<file path="src/rtl/olp_sched_pkg.sv">
// Shared types and constants for the scale scheduler: FSM states, scale indices,
// size codes and one-hot mux selects (bit order 0=23x23, 1=19x19, 2=17x17).
package olp_sched_pkg;

    typedef enum logic [1:0] {
        ST_IDLE   = 2'd0,
        ST_SELECT = 2'd1,
        ST_BURST  = 2'd2,
        ST_DONE   = 2'd3
    } state_t;

    localparam logic [1:0] SC_23 = 2'd0;
    localparam logic [1:0] SC_19 = 2'd1;
    localparam logic [1:0] SC_17 = 2'd2;

    localparam logic [1:0] SZ_23 = 2'd0;
    localparam logic [1:0] SZ_19 = 2'd1;
    localparam logic [1:0] SZ_17 = 2'd2;

    localparam logic [2:0] SEL_23 = 3'b001;
    localparam logic [2:0] SEL_19 = 3'b010;
    localparam logic [2:0] SEL_17 = 3'b100;

    function automatic logic [2:0] sc_onehot(input logic [1:0] idx);
        case (idx)
            SC_23:   return SEL_23;
            SC_19:   return SEL_19;
            SC_17:   return SEL_17;
            default: return 3'b000;
        endcase
    endfunction

    function automatic logic [1:0] sc_size(input logic [1:0] idx);
        case (idx)
            SC_23:   return SZ_23;
            SC_19:   return SZ_19;
            SC_17:   return SZ_17;
            default: return SZ_23;
        endcase
    endfunction

endpackage

</file>
<file path="src/rtl/olp_prio_pick.sv">
// Combinational 3-way scale picker: aged non-empty FIFOs first, else lowest non-empty index.
// Zero latency; no backpressure (pure function of its inputs).
module olp_prio_pick
    import olp_sched_pkg::*;
(
    input  logic [2:0] i_empty,
    input  logic [2:0] i_aged,
    output logic [1:0] o_idx,
    output logic       o_vld
);

    logic [2:0] w_req;
    logic [2:0] w_aged_req;
    logic [2:0] w_cand;

    assign w_req      = ~i_empty;
    assign w_aged_req = w_req & i_aged;
    assign w_cand     = (|w_aged_req) ? w_aged_req : w_req;

    always_comb begin
        o_idx = SC_23;
        o_vld = 1'b0;
        if (w_cand[0]) begin
            o_idx = SC_23;
            o_vld = 1'b1;
        end else if (w_cand[1]) begin
            o_idx = SC_19;
            o_vld = 1'b1;
        end else if (w_cand[2]) begin
            o_idx = SC_17;
            o_vld = 1'b1;
        end
    end

endmodule

</file>
<file path="src/rtl/olp_scale_sched.sv">
// Shares one classifier between three window-scale FIFOs: burst reads, credit limit, frame finish.
// oRd is combinational from state; oRun_Implement lags it by 1 cycle; stalls on !iEngine_ready or no credit. Aging: OLP_SCHED_AGING_EN.
module olp_scale_sched
    import olp_sched_pkg::*;
#(
    parameter int BURST_LEN       = 8,
    parameter int MAX_OUTSTANDING = 4,
`ifdef OLP_SCHED_AGING_EN
    parameter int AGE_LIMIT       = 64,
`endif
    parameter int CNT_W           = 16
) (
    input  logic             iClk,
    input  logic             iReset,
    input  logic             iStart,
    input  logic [2:0]       iEmpty,
    input  logic [2:0]       iEnd,
    input  logic             iEngine_ready,
    input  logic             iResult_valid,
    output logic [2:0]       oRd,
    output logic [2:0]       oSel_Mux,
    output logic [1:0]       oSize,
    output logic             oRun_Implement,
    output logic             oBusy,
    output logic             oFinish,
    output logic [CNT_W-1:0] oWin_count
);

    localparam int BC_W = $clog2(BURST_LEN + 1);
    localparam int OS_W = $clog2(MAX_OUTSTANDING + 1);
    localparam logic [BC_W-1:0] BC_MAX  = BC_W'(BURST_LEN);
    localparam logic [BC_W-1:0] BC_LAST = BC_W'(BURST_LEN - 1);
    localparam logic [OS_W-1:0] OS_MAX  = OS_W'(MAX_OUTSTANDING);

    state_t            r_state;
    state_t            w_state_nxt;
    logic [1:0]        r_grant;
    logic [2:0]        r_sel;
    logic [1:0]        r_size;
    logic [BC_W-1:0]   r_burst_cnt;
    logic [OS_W-1:0]   r_outstanding;
    logic [CNT_W-1:0]  r_win_count;
    logic [2:0]        r_end_seen;
    logic              r_run;

    logic [1:0]        w_pick_idx;
    logic              w_pick_vld;
    logic [2:0]        w_aged;
    logic              w_take;
    logic              w_rd_en;
    logic              w_ret;

    olp_prio_pick u_pick (
        .i_empty (iEmpty),
        .i_aged  (w_aged),
        .o_idx   (w_pick_idx),
        .o_vld   (w_pick_vld)
    );

    // A read needs data, a ready engine, a free credit and burst budget left.
    assign w_rd_en = (r_state == ST_BURST) && !iEmpty[r_grant] && iEngine_ready
                  && (r_outstanding < OS_MAX) && (r_burst_cnt < BC_MAX);
    assign w_ret   = iResult_valid && (r_outstanding != '0);

    always_comb begin
        w_state_nxt = r_state;
        w_take      = 1'b0;
        case (r_state)
            ST_IDLE: begin
                if (iStart) begin
                    w_state_nxt = ST_SELECT;
                end
            end
            ST_SELECT: begin
                if (w_pick_vld) begin
                    w_take      = 1'b1;
                    w_state_nxt = ST_BURST;
                end else if ((r_end_seen == 3'b111) && (r_outstanding == '0)) begin
                    w_state_nxt = ST_DONE;
                end
            end
            ST_BURST: begin
                if ((w_rd_en && (r_burst_cnt == BC_LAST)) || (iEmpty[r_grant] && !w_rd_en)) begin
                    w_state_nxt = ST_SELECT;
                end
            end
            ST_DONE: begin
                w_state_nxt = ST_IDLE;
            end
            default: begin
                w_state_nxt = ST_IDLE;
            end
        endcase
    end

    always_ff @(posedge iClk) begin
        if (iReset) begin
            r_state       <= ST_IDLE;
            r_grant       <= SC_23;
            r_sel         <= 3'b000;
            r_size        <= 2'd0;
            r_burst_cnt   <= '0;
            r_outstanding <= '0;
            r_win_count   <= '0;
            r_end_seen    <= 3'b000;
            r_run         <= 1'b0;
        end else begin
            r_state <= w_state_nxt;
            r_run   <= w_rd_en;

            if (r_state == ST_IDLE) begin
                // An end pulse arriving with the start pulse belongs to the new frame.
                if (iStart) begin
                    r_end_seen    <= iEnd;
                    r_outstanding <= '0;
                    r_win_count   <= '0;
                end
            end else begin
                r_end_seen <= r_end_seen | iEnd;
                case ({w_rd_en, w_ret})
                    2'b10:   r_outstanding <= r_outstanding + 1'b1;
                    2'b01:   r_outstanding <= r_outstanding - 1'b1;
                    default: r_outstanding <= r_outstanding;
                endcase
                if (w_rd_en && (r_win_count != '1)) begin
                    r_win_count <= r_win_count + 1'b1;
                end
            end

            // Select and size persist past the burst so in-flight data stays steered.
            if (w_take) begin
                r_grant     <= w_pick_idx;
                r_sel       <= sc_onehot(w_pick_idx);
                r_size      <= sc_size(w_pick_idx);
                r_burst_cnt <= '0;
            end else if (w_rd_en) begin
                r_burst_cnt <= r_burst_cnt + 1'b1;
            end
        end
    end

`ifdef OLP_SCHED_AGING_EN
    localparam int AGE_W = $clog2(AGE_LIMIT + 1);
    localparam logic [AGE_W-1:0] AGE_MAX = AGE_W'(AGE_LIMIT);

    logic [AGE_W-1:0] r_age [3];

    always_ff @(posedge iClk) begin
        if (iReset) begin
            for (int i = 0; i < 3; i++) begin
                r_age[i] <= '0;
            end
        end else if (r_state != ST_IDLE) begin
            for (int i = 0; i < 3; i++) begin
                if ((w_take && (w_pick_idx == 2'(i))) || ((r_state == ST_BURST) && (r_grant == 2'(i)))) begin
                    r_age[i] <= '0;
                end else if (!iEmpty[i] && (r_age[i] != AGE_MAX)) begin
                    r_age[i] <= r_age[i] + 1'b1;
                end
            end
        end
    end

    always_comb begin
        w_aged = 3'b000;
        for (int i = 0; i < 3; i++) begin
            w_aged[i] = (r_age[i] == AGE_MAX);
        end
    end
`else
    assign w_aged = 3'b000;
`endif

    assign oRd            = w_rd_en ? sc_onehot(r_grant) : 3'b000;
    assign oSel_Mux       = r_sel;
    assign oSize          = r_size;
    assign oRun_Implement = r_run;
    assign oBusy          = (r_state != ST_IDLE);
    assign oFinish        = (r_state == ST_DONE);
    assign oWin_count     = r_win_count;

endmodule
</file>
<file path="config.mk">
export PLATFORM = asap7
export DESIGN_NAME = olp_scale_sched
export DESIGN_NICKNAME = d
export VERILOG_FILES = /design/src/rtl/olp_sched_pkg.sv /design/src/rtl/olp_prio_pick.sv /design/src/rtl/olp_scale_sched.sv
export SDC_FILE = /design/constraint.sdc
export NUM_CORES = 1
export LEC_CHECK = 0
export BUFFER_PORTS_ARGS = -buffer_cell BUFx2_ASAP7_75t_R
export CORE_MARGIN = 2
export CORE_UTILIZATION = 40
export CORNER = BC
export CTS_CLUSTER_SIZE = 25
export DETAILED_ROUTE_END_ITERATION = 8
export PLACE_DENSITY_LB_ADDON = 0.1
export SETUP_SLACK_MARGIN = 10.0
export SYNTH_ARGS = -nofsm -noshare
export SYNTH_HDL_FRONTEND = slang
export SYNTH_SLANG_ARGS = --single-unit
</file>
<file path="constraint.sdc">
# times in ps, capacitances in fF
create_clock -name iClk -period 225 [get_ports iClk]
set_input_delay 45 -clock iClk [delete_from_list [all_inputs] [get_ports iClk]]
set_output_delay 45 -clock iClk [all_outputs]
set_load 2 [all_outputs]
</file>
==> flow_summary.ini, run 1 <==
[setup_path]
criticalPathCategory = flop to primary output
cpPeakStageDelay_ps = 52
cp_top_family = flip-flops
start_kind = flop
worstReg2RegStart = oWin_count[3]
regToRegSetupSlack_ps = 13
cp.required_ps = 180
cp.depth = 6
endpoint = oRd[2]
cp-startpoint = r_grant[0]
worstPathArrival_ps = 192
cpMostUsedCell = BUFx3
r2r_cells = 6
critPathCaptureType = primary output
crit_chain = AND2x2, AO21x2, AOI211x1, BUFx3, AND3x1, BUFx3
slowest_stage = DFFHQNx2
critPathMaxFanout = 5
crit_buf_inv = 2
r2r_end = oWin_count[11]

[synth]
seq_area_frac_synth = 0.335
synth.avg_cell_area_um2 = 0.120
netlist-cell-type-count = 32
syn_inst = 232
synth_seq_cells = 32
yosys_warnings = 1
synthesis.area_um2 = 27.8
syn_nets = 243

[finish]
drive_above_1_share = 0.456
fin_nets = 306
seq_area_um2 = 9.36
final_util = 0.526
fillers = 394
diodes = 0
syn2layout_area_growth_pct = 26.5
multi_input_area_um2 = 16.1

[placement]
hpwlAfterDp_um = 486
post-place-ws_ps = 13.2
place_congestion = 0.537
io_buffer_count = 37

[worst_hold_path]
hold_class = input pin to flop
holdPathStages = 2

[clock_network]
clk_latency_ps = 39
clk_pin_slew_ps = 23
htree_levels = 2
ctsRootBufferMaster = BUFx2
numCtsBuffers = 5
cts.path.max_buffers = 2
clock-sinks = 32
cts_tree = built

[floorplan]
die-width_um = 12.3
start_util = 0.416
ios = 38
die_y_um = 12.3
die_area_um2 = 152
placementRows = 30
core_area_um2 = 66.9

[timing]
relSlewSlack = 0.837
fin_crit_sh = 1.05
worstMarginPinSlew_ps = 52.1
setup_ws_ps = -11.6
finalCriticalPeriod_ps = 237
final-hold-violation-count = 0
setup_tns_ps = -33.6
rsz0062_at_grt = yes
drv_slew = 0
timing.hold.ws_ps = 25.3
setup_viol = 3
fmax_ghz = 4.23
clock_skew_ps = 3.48

[power]
powerDensity_nw_per_um2 = 14700
power_mw = 0.517
ir_worst_vdd_v = 0.00335
p_leak_nw = 24.2

[route]
wire_per_inst_um = 1.78
drt-m2-wl_um = 255
wl_m3_um = 298
detail_route.iter0.violations = 77
drt_pass1_iterations = 4
num_vias = 2316
ant_nets = 0
wl_m4_um = 50
viasPerCell = 6.51
drc = 0
drt-total-wl_um = 634

[global_routing]
grt_max_degree = 17
grt_usage = 0.0520
overflow = 0
grt_pass1_wl_um = 1020
grt_pass1_vias = 2133

[outcome]
outcome = finished with violations
violations = negative setup slack

[run]
cap_viol_max_count = 0
[cell families (layout without fill, tap and decap cells)]
| group | count (synthesis) | after routing | synth area share |
|---|---|---|---|
| AO/OA/AOI/OAI | 65 | 65 | 0.266 |
| flip-flops | 32 | 32 | 0.335 |
| AND/OR/NAND/NOR | 87 | 87 | 0.297 |
| XOR/XNOR | 2 | 2 | 0.0115 |
| buffers and inverters | 46 | 110 | 0.0901 |
[worst register-to-register path, stage by stage, from the launching register on]
cell and delay (ps):
DFFHQNx1 42, OR4x2 35, BUFx3 17, OR3x4 36
OR3x1 26, OR4x1 32, AOI211x1 12
[repair_timing]
action,CTS,global route
hold buffers,0,0
pin swaps,4,2
setup endpoints to repair,3,6
gates resized for setup,6,2
setup buffers,5,3
[area by class of cell]
class,count,area share
multi-input cells,154,0.456
flip-flops and latches,32,0.266
repair buffers,67,0.156
well taps,60,0.0497
inverters,35,0.0455
clock buffers,8,0.0269
[sequential cells by signal (all words and copies together) (netlist names)]
signal / count
oRun_Implement: 1
oSel_Mux: 1
oWin_count: 16
r_burst_cnt: 4
r_end_seen: 3
r_grant: 2
r_outstanding: 3
r_state: 2
[layout by cell type (no fill, tap or decap), types with 2 or more instances in the layout]
master / instances
OA211x2: 7
NAND2x1: 8
OR4x1: 6
AOI21x1: 5
OR3x1: 7
OR2x2: 6
AND4x1: 3
NAND3x1: 2
AND2x2: 13
AND3x1: 20
AO21x2: 2
AO32x1: 5
INVx1: 32
BUFx12: 2
OAI21x1: 5
OR3x4: 3
OR4x2: 4
AO21x1: 20
NOR2x1: 11
DFFHQNx2: 2
XNOR2x2: 2
OA21x2: 13
AO211x2: 3
DFFHQNx1: 30
AO221x1: 2
AOI211x1: 2
BUFx2: 39
BUFx6f: 2
INVx3: 2
BUFx3: 31
[per-stage QoR]
| step | cells | cell area [µm²] |
|---|---|---|
| floorplan | 232 | 27.9 |
| global placement | 340 | 33.3 |
| detailed placement | 340 | 33.3 |
| CTS | 353 | 34.8 |
| global route | 356 | 35.2 |
| finish | 356 | 35.2 |
[cell usage after synthesis, drive strengths merged]
master	instances	area, µm²
INV	35	1.59
DFFHQN	32	9.33
AO21	22	1.94
AND3	20	1.75
AND2	14	1.22
OA21	13	1.33
BUF	11	0.919
NOR2	11	0.962
OR3	10	1.01
OR4	10	1.08
NAND2	8	0.700
OA211	7	0.816
OR2	6	0.525
AO32	5	0.583
AOI21	5	0.583
OAI21	5	0.583
AND4	3	0.306
AO211	3	0.700
AO221	2	0.292
AOI211	2	0.350
NAND3	2	0.321
XNOR2	2	0.321
AND5	1	0.117
AO31	1	0.233
NOR3	1	0.160
OR5	1	0.117
[worst min path at each step]
stage,start,end,slack [ps]
3_3_place_gp,r_burst_cnt[3],r_burst_cnt[3],38
4_1_cts,iEnd[0],r_end_seen[0],25
2_1_floorplan,r_burst_cnt[3],r_burst_cnt[3],38
6_report,iEnd[0],r_end_seen[0],25
5_1_grt,iEnd[0],r_end_seen[0],23
3_5_place_dp,r_burst_cnt[3],r_burst_cnt[3],39
[power by group]
group / switching, mW / internal, mW
Clock: 0.0792 / 0.100
Sequential: 0.00454 / 0.222
Combinational: 0.0570 / 0.0547
[per-layer routing]
layer | vias to the layer above | part of all wire | GRT usage
M7 | - | 0 | 0
M2 | 1232 | 0.40 | 0.113
M3 | 116 | 0.47 | 0.100
M1 | 932 | - | -
M6 | 0 | 0 | 0
M4 | 36 | 0.079 | 0.0224
M5 | 0 | 0.046 | 0.0178
(Power assumes the default switching activity.)
==> run 2: changes to the inputs <==
CORE_UTILIZATION = 50   (was 40)
==> run 2 against run 1 <==
The flow still finishes with violations (negative setup slack). Register-to-register slack about the same. Count of clock-buffer cells in the layout unchanged. Maximum frequency grew 0.96%. Routed wire length fell by 4.1%. Sequential cell count stayed put. Critical path depth grew 1. Sequential share of layout area increased by 0.16 points. Largest cell class unchanged. Total power is 11% lower. Non-clock buffer count is 2 higher. Sequential power about the same. Global-route usage is 0.39 points higher.
==> flow_summary.ini, run 2 (synthesized netlist as in run 1, its figures left out) <==
[run]
cap_viol_max_count = 0

[timing]
fmax_ghz = 4.27
setup_ws_ps = -9.39
fin_crit_sh = 1.04
clock_skew_ps = 2.86
setup_viol = 3
timing.hold.ws_ps = 27.2
drv_slew = 0
worstMarginPinSlew_ps = 40.4
relSlewSlack = 0.874
setup_tns_ps = -27.2
finalCriticalPeriod_ps = 234
final-hold-violation-count = 0
rsz0062_at_grt = yes

[power]
p_leak_nw = 24.1
power_mw = 0.460
ir_worst_vdd_v = 0.00322
powerDensity_nw_per_um2 = 13200

[setup_path]
critPathCaptureType = primary output
critPathMaxFanout = 4
criticalPathCategory = flop to primary output
cp-startpoint = r_grant[0]
cp.required_ps = 180
worstReg2RegStart = r_grant[0]
worstPathArrival_ps = 189
start_kind = flop

[floorplan]
ios = 38
die-width_um = 11.5
die_y_um = 11.5
start_util = 0.516
die_area_um2 = 131
core_area_um2 = 53.9
placementRows = 27

[worst_hold_path]
hold_class = input pin to flop
hold_path.startpoint = iEnd[0]

[finish]
fin_cells = 353
largest_reg_flops = 16
final_cell_mix = BUFx2 (41), BUFx3 (33), INVx1 (32), DFFHQNx1 (31)
drive_above_1_share = 0.458
fin_nets = 309
postLayoutCellArea_um2 = 34.9
syn2layout_area_growth_pct = 25.6
final_util = 0.648
mostFrequentLayoutCell = BUFx2
diodes = 0

[placement]
placedCellCount = 336
place_area_um2 = 33.3
post-place-ws_ps = 11.2
io_buffer_count = 37
hpwlAfterDp_um = 467
place_congestion = 0.575

[clock_network]
cts.path.max_buffers = 2
numCtsBuffers = 5
cts_tree = built
clk_latency_ps = 37
ctsRootBufferMaster = BUFx2
clock-sinks = 32
clk_pin_slew_ps = 22
htree_levels = 2

[outcome]
violations = negative setup slack
outcome = finished with violations

[route]
ant_nets = 0
viasPerCell = 6.56
detail_route.iter0.violations = 87
drt-total-wl_um = 608
drc = 0
num_vias = 2316
wire_per_inst_um = 1.72
drt_pass1_iterations = 4

[global_routing]
overflow = 0
grt_pass1_wl_um = 980
grt_pass1_vias = 2152
grt_usage = 0.0558
grt_max_degree = 20
-- run 2: what timing repair did --
item / 4_1_cts / 5_1_grt
endpoints found under the setup margin: 3 / 5
cloned: 0 / 1
gates resized for setup: 8 / 0
hold buffers: 0 / 0
setup buffers: 5 / 3
pin swaps: 7 / 2
-- run 2: worst max-delay path: stages (launching register included) --
cell      delay [ps]
DFFHQNx2          49
BUFx6f            16
INVx4              4
AO21x2            18
AOI211x1          14
BUFx3             18
AND3x1            18
BUFx3             14
-- run 2: path summary, 6_finish.rpt --
kind | cells past startpoint | to | slack (ps)
hold / removal | 2 | r_end_seen[0] | 27
hold reg to reg | 1 | r_burst_cnt[3] | 40
setup reg to reg | 9 | r_outstanding[1] | 14
setup / recovery | 7 | oRd[2] | -9
-- run 2: cell type report --
type	instances	area (µm²)
Clock buffer	8	0.627
Inverter	35	1.63
Timing Repair Buffer	69	5.66
Fill cell	309	19.0
Tap cell	54	1.57
Multi-Input combinational cell	155	16.1
Sequential cell	32	9.35
-- run 2: where the power goes --
group | leakage (nW) | total [mW] | switching (mW) | internal, mW
registers | 5.30 | 0.226 | 0.00450 | 0.221
clock network | 0.391 | 0.124 | 0.0726 | 0.0518
logic | 18.4 | 0.109 | 0.0569 | 0.0525
-- run 2: metal layers --
metal	vias to the layer above	wire length [µm]	GRT usage
M3	128	299	0.116
M6	0	0	0
M7	-	0	0
M2	1213	242	0.115
M4	35	46	0.0224
M5	0	20	0.0166
M1	940	-	-
==> run 3: changes to the inputs <==
SYNTH_HIERARCHICAL = 1   (was unset)
SYNTH_MINIMUM_KEEP_SIZE = 0   (was unset)
==> run 3 against run 2 <==
Setup slack got worse by 5.1 ps. Critical path depth decreased by 1. Maximum frequency decreased by 2.1%. Utilization increased by 3.2 points. Design area increased by 5.8%. Critical path type unchanged. The flow still finishes with violations (negative setup slack). Critical endpoint is now oRd[0]. Total power increased by 12%. Sequential cell count increased by 2.
==> flow_summary.ini, run 3 <==
[outcome]
outcome = finished with violations
violations = negative setup slack

[worst_hold_path]
hold_path.startpoint = iEnd[0]
holdPathStages = 2
hold_class = input pin to flop
hold_end = r_end_seen[0]

[power]
power.share.clock = 0.302
p_leak_nw = 25.1
ir_worst_vdd_v = 0.00305
pwr-share-seq = 0.461
p_switching_mw = 0.145
powerDensity_nw_per_um2 = 14000
swShare = 0.280
p_int_mw = 0.372
p_comb_frac = 0.238

[global_routing]
overflow = 0
grt_pass1_wl_um = 1000
grt_usage = 0.0558
grt_pass1_vias = 2215
grt_max_degree = 17

[floorplan]
die_area_um2 = 133
placementRows = 27
ios = 38
die-width_um = 11.5
die_y_um = 11.5
start_util = 0.523
core_area_um2 = 54.3

[route]
viasPerCell = 6.26
detail_route.iter0.violations = 89
drt-total-wl_um = 618
drt_pass1_iterations = 2
wire_per_inst_um = 1.64
num_vias = 2361
ant_nets = 0
drc = 0

[synth]
synth_seq_cells = 34
synthArstFlopShare = 0
post-synth-top-count-cell = INVx1
synth.avg_cell_area_um2 = 0.118
netlist_top_cells_count = INVx1 (43), DFFHQNx1 (34), AO21x1 (21), AND3x1 (14), OR3x1 (14)
netlist-cell-type-count = 35
synthesis.area_um2 = 28.4
yosys_warnings = 33
synth_area_leaders = DFFHQNx1 (35%), INVx1 (6.6%), AO21x1 (6.5%), AOI21x1 (5.3%), AND3x1 (4.3%)
ys.flop_type = DFFHQNx1
seq_area_frac_synth = 0.349
syn_inst = 241
synth_top_area_frac = 0.349
yosysTopAreaCell = DFFHQNx1

[timing]
worstMarginPinSlew_ps = 78.9
setup_ws_ps = -14.5
fmax_ghz = 4.18
rsz0062_at_grt = yes
fin_crit_sh = 1.06
drv_slew = 0
relSlewSlack = 0.753
final-hold-violation-count = 0
setup_viol = 4
finalCriticalPeriod_ps = 239
clock_skew_ps = 3.95

[setup_path]
cp.required_ps = 180
critPathMaxFanout = 3
cpMostUsedCell = BUFx3
crit_chain = INVx1, OR5x1, AOI211x1, BUFx3, AND3x1, BUFx3
start_kind = flop
critPathCaptureType = primary output
regToRegSetupSlack_ps = -4
slowest_stage = DFFHQNx1
worstReg2RegStart = oWin_count[7]
r2r_cells = 7
cpPeakStageDelay_ps = 45
r2r_end = oWin_count[14]
criticalPathCategory = flop to primary output
worstPathArrival_ps = 194

[placement]
place_congestion = 0.552
place_area_um2 = 34.3
post-place-ws_ps = -14.8
hpwlAfterDp_um = 471
placedCellCount = 352
io_buffer_count = 37

[clock_network]
clock-sinks = 34
clk_pin_slew_ps = 26
htree_levels = 2
cts.path.max_buffers = 2
clk_latency_ps = 39
numCtsBuffers = 5
hold_buffers = 0
cts_tree = built
ctsRootBufferMaster = BUFx2

[finish]
final_util = 0.680
largest_reg_flops = 16
fin_nets = 333
mostFrequentLayoutCell = BUFx3
syn2layout_area_growth_pct = 30.0
postLayoutCellArea_um2 = 37.0
drive_above_1_share = 0.412
diodes = 0
seq_area_um2 = 9.91
fin_cells = 377
multi_input_area_um2 = 15.7
final_cell_mix = BUFx3 (45), INVx1 (42), BUFx2 (40), DFFHQNx1 (34), AO21x1 (20)
fillers = 316

[run]
cap_viol_max_count = 0
run 3: changes by cell type in the layout (fill, tap and decap cells not counted), sizes merged, moves of 3 or more:
cell / before / now
NOR2: 11 / 6
INV: 35 / 45
OA21: 14 / 7
OAI21: 5 / 8
AOI21: 5 / 13
TIELO: 0 / 5
BUF: 77 / 89
OR3: 10 / 14
AND3: 20 / 15
OR5: 1 / 4
run 3: timing repair:
item / in CTS / in global routing
setup buffers: 3 / 14
setup endpoints to repair: 19 / 20
resized for setup: 7 / 3
pin swaps: 13 / 7
gates cloned: 0 / 0
run 3: how the worst max path moves through the flow:
stage,depth (start not counted),to,startpoint,slack (ps)
floorplan,7,oWin_count[2],oWin_count[3],-33
global placement,7,oWin_count[14],oWin_count[4],-13
detailed placement,7,oWin_count[14],oWin_count[4],-15
CTS,6,oRd[0],r_outstanding[2],-15
global route,6,oRd[0],r_burst_cnt[3],-23
finish,6,oRd[0],r_burst_cnt[3],-14
run 3: area by class of cell:
cell class,count,area share
Clock buffer,8,0.0213
Tie cell,5,0.00592
Tap cell,54,0.0426
Inverter,45,0.0544
Timing Repair Buffer,81,0.181
Multi-Input combinational cell,150,0.426
Sequential cell,34,0.268
run 3: power groups by stage:
| stage | combinational [mW] | sequential (mW) | clock, mW |
|---|---|---|---|
| 2_1_floorplan | 0.0760 | 0.248 | 0 |
| 3_3_place_gp | 0.102 | 0.247 | 0 |
| 3_5_place_dp | 0.103 | 0.247 | 0 |
| 4_1_cts | 0.105 | 0.238 | 0.157 |
| 5_1_grt | 0.128 | 0.238 | 0.165 |
| 6_report | 0.123 | 0.238 | 0.156 |
run 3: through the flow:
| step | TNS (ps) | total power [mW] | hold slack (ps) |
|---|---|---|---|
| final | -46.7 | 0.517 | 25.5 |
| after floorplan | -357 | 0.324 | 35.2 |
| after global placement | -79.8 | 0.350 | 36.1 |
| after global routing | -94.8 | 0.531 | 23.1 |
| after detailed placement | -98.1 | 0.351 | 36.9 |
| after CTS | -55.3 | 0.500 | 24.8 |
run 3: kinds of logic (layout without fill, tap and decap cells):
kind of cell / count (synthesis) / in the layout / share of synthesized area
compound gates: 71 / 71 / 0.283
xor+xnor: 2 / 2 / 0.0113
buf+inv: 56 / 134 / 0.103
flops: 34 / 34 / 0.349
other cells: 1 / 5 / 0.00154
simple gates: 77 / 77 / 0.253
run 3: routing by layer:
metal | part of all wire | track usage | wire, µm
M3 | 0.48 | 0.113 | 299
M2 | 0.40 | 0.119 | 250
M5 | 0.037 | 0.0168 | 23
M4 | 0.073 | 0.0220 | 45
M6 | 0 | 0 | 0
M7 | 0 | 0 | 0
run 3: worst max-delay path, delay by kind of cell, from the launching register on:
| family | cells | cell delay [ps] |
|---|---|---|
| AND/OR/NAND/NOR | 2 | 55 |
| buffers and inverters | 3 | 38 |
| flip-flops | 1 | 45 |
| AO/OA/AOI/OAI | 1 | 16 |
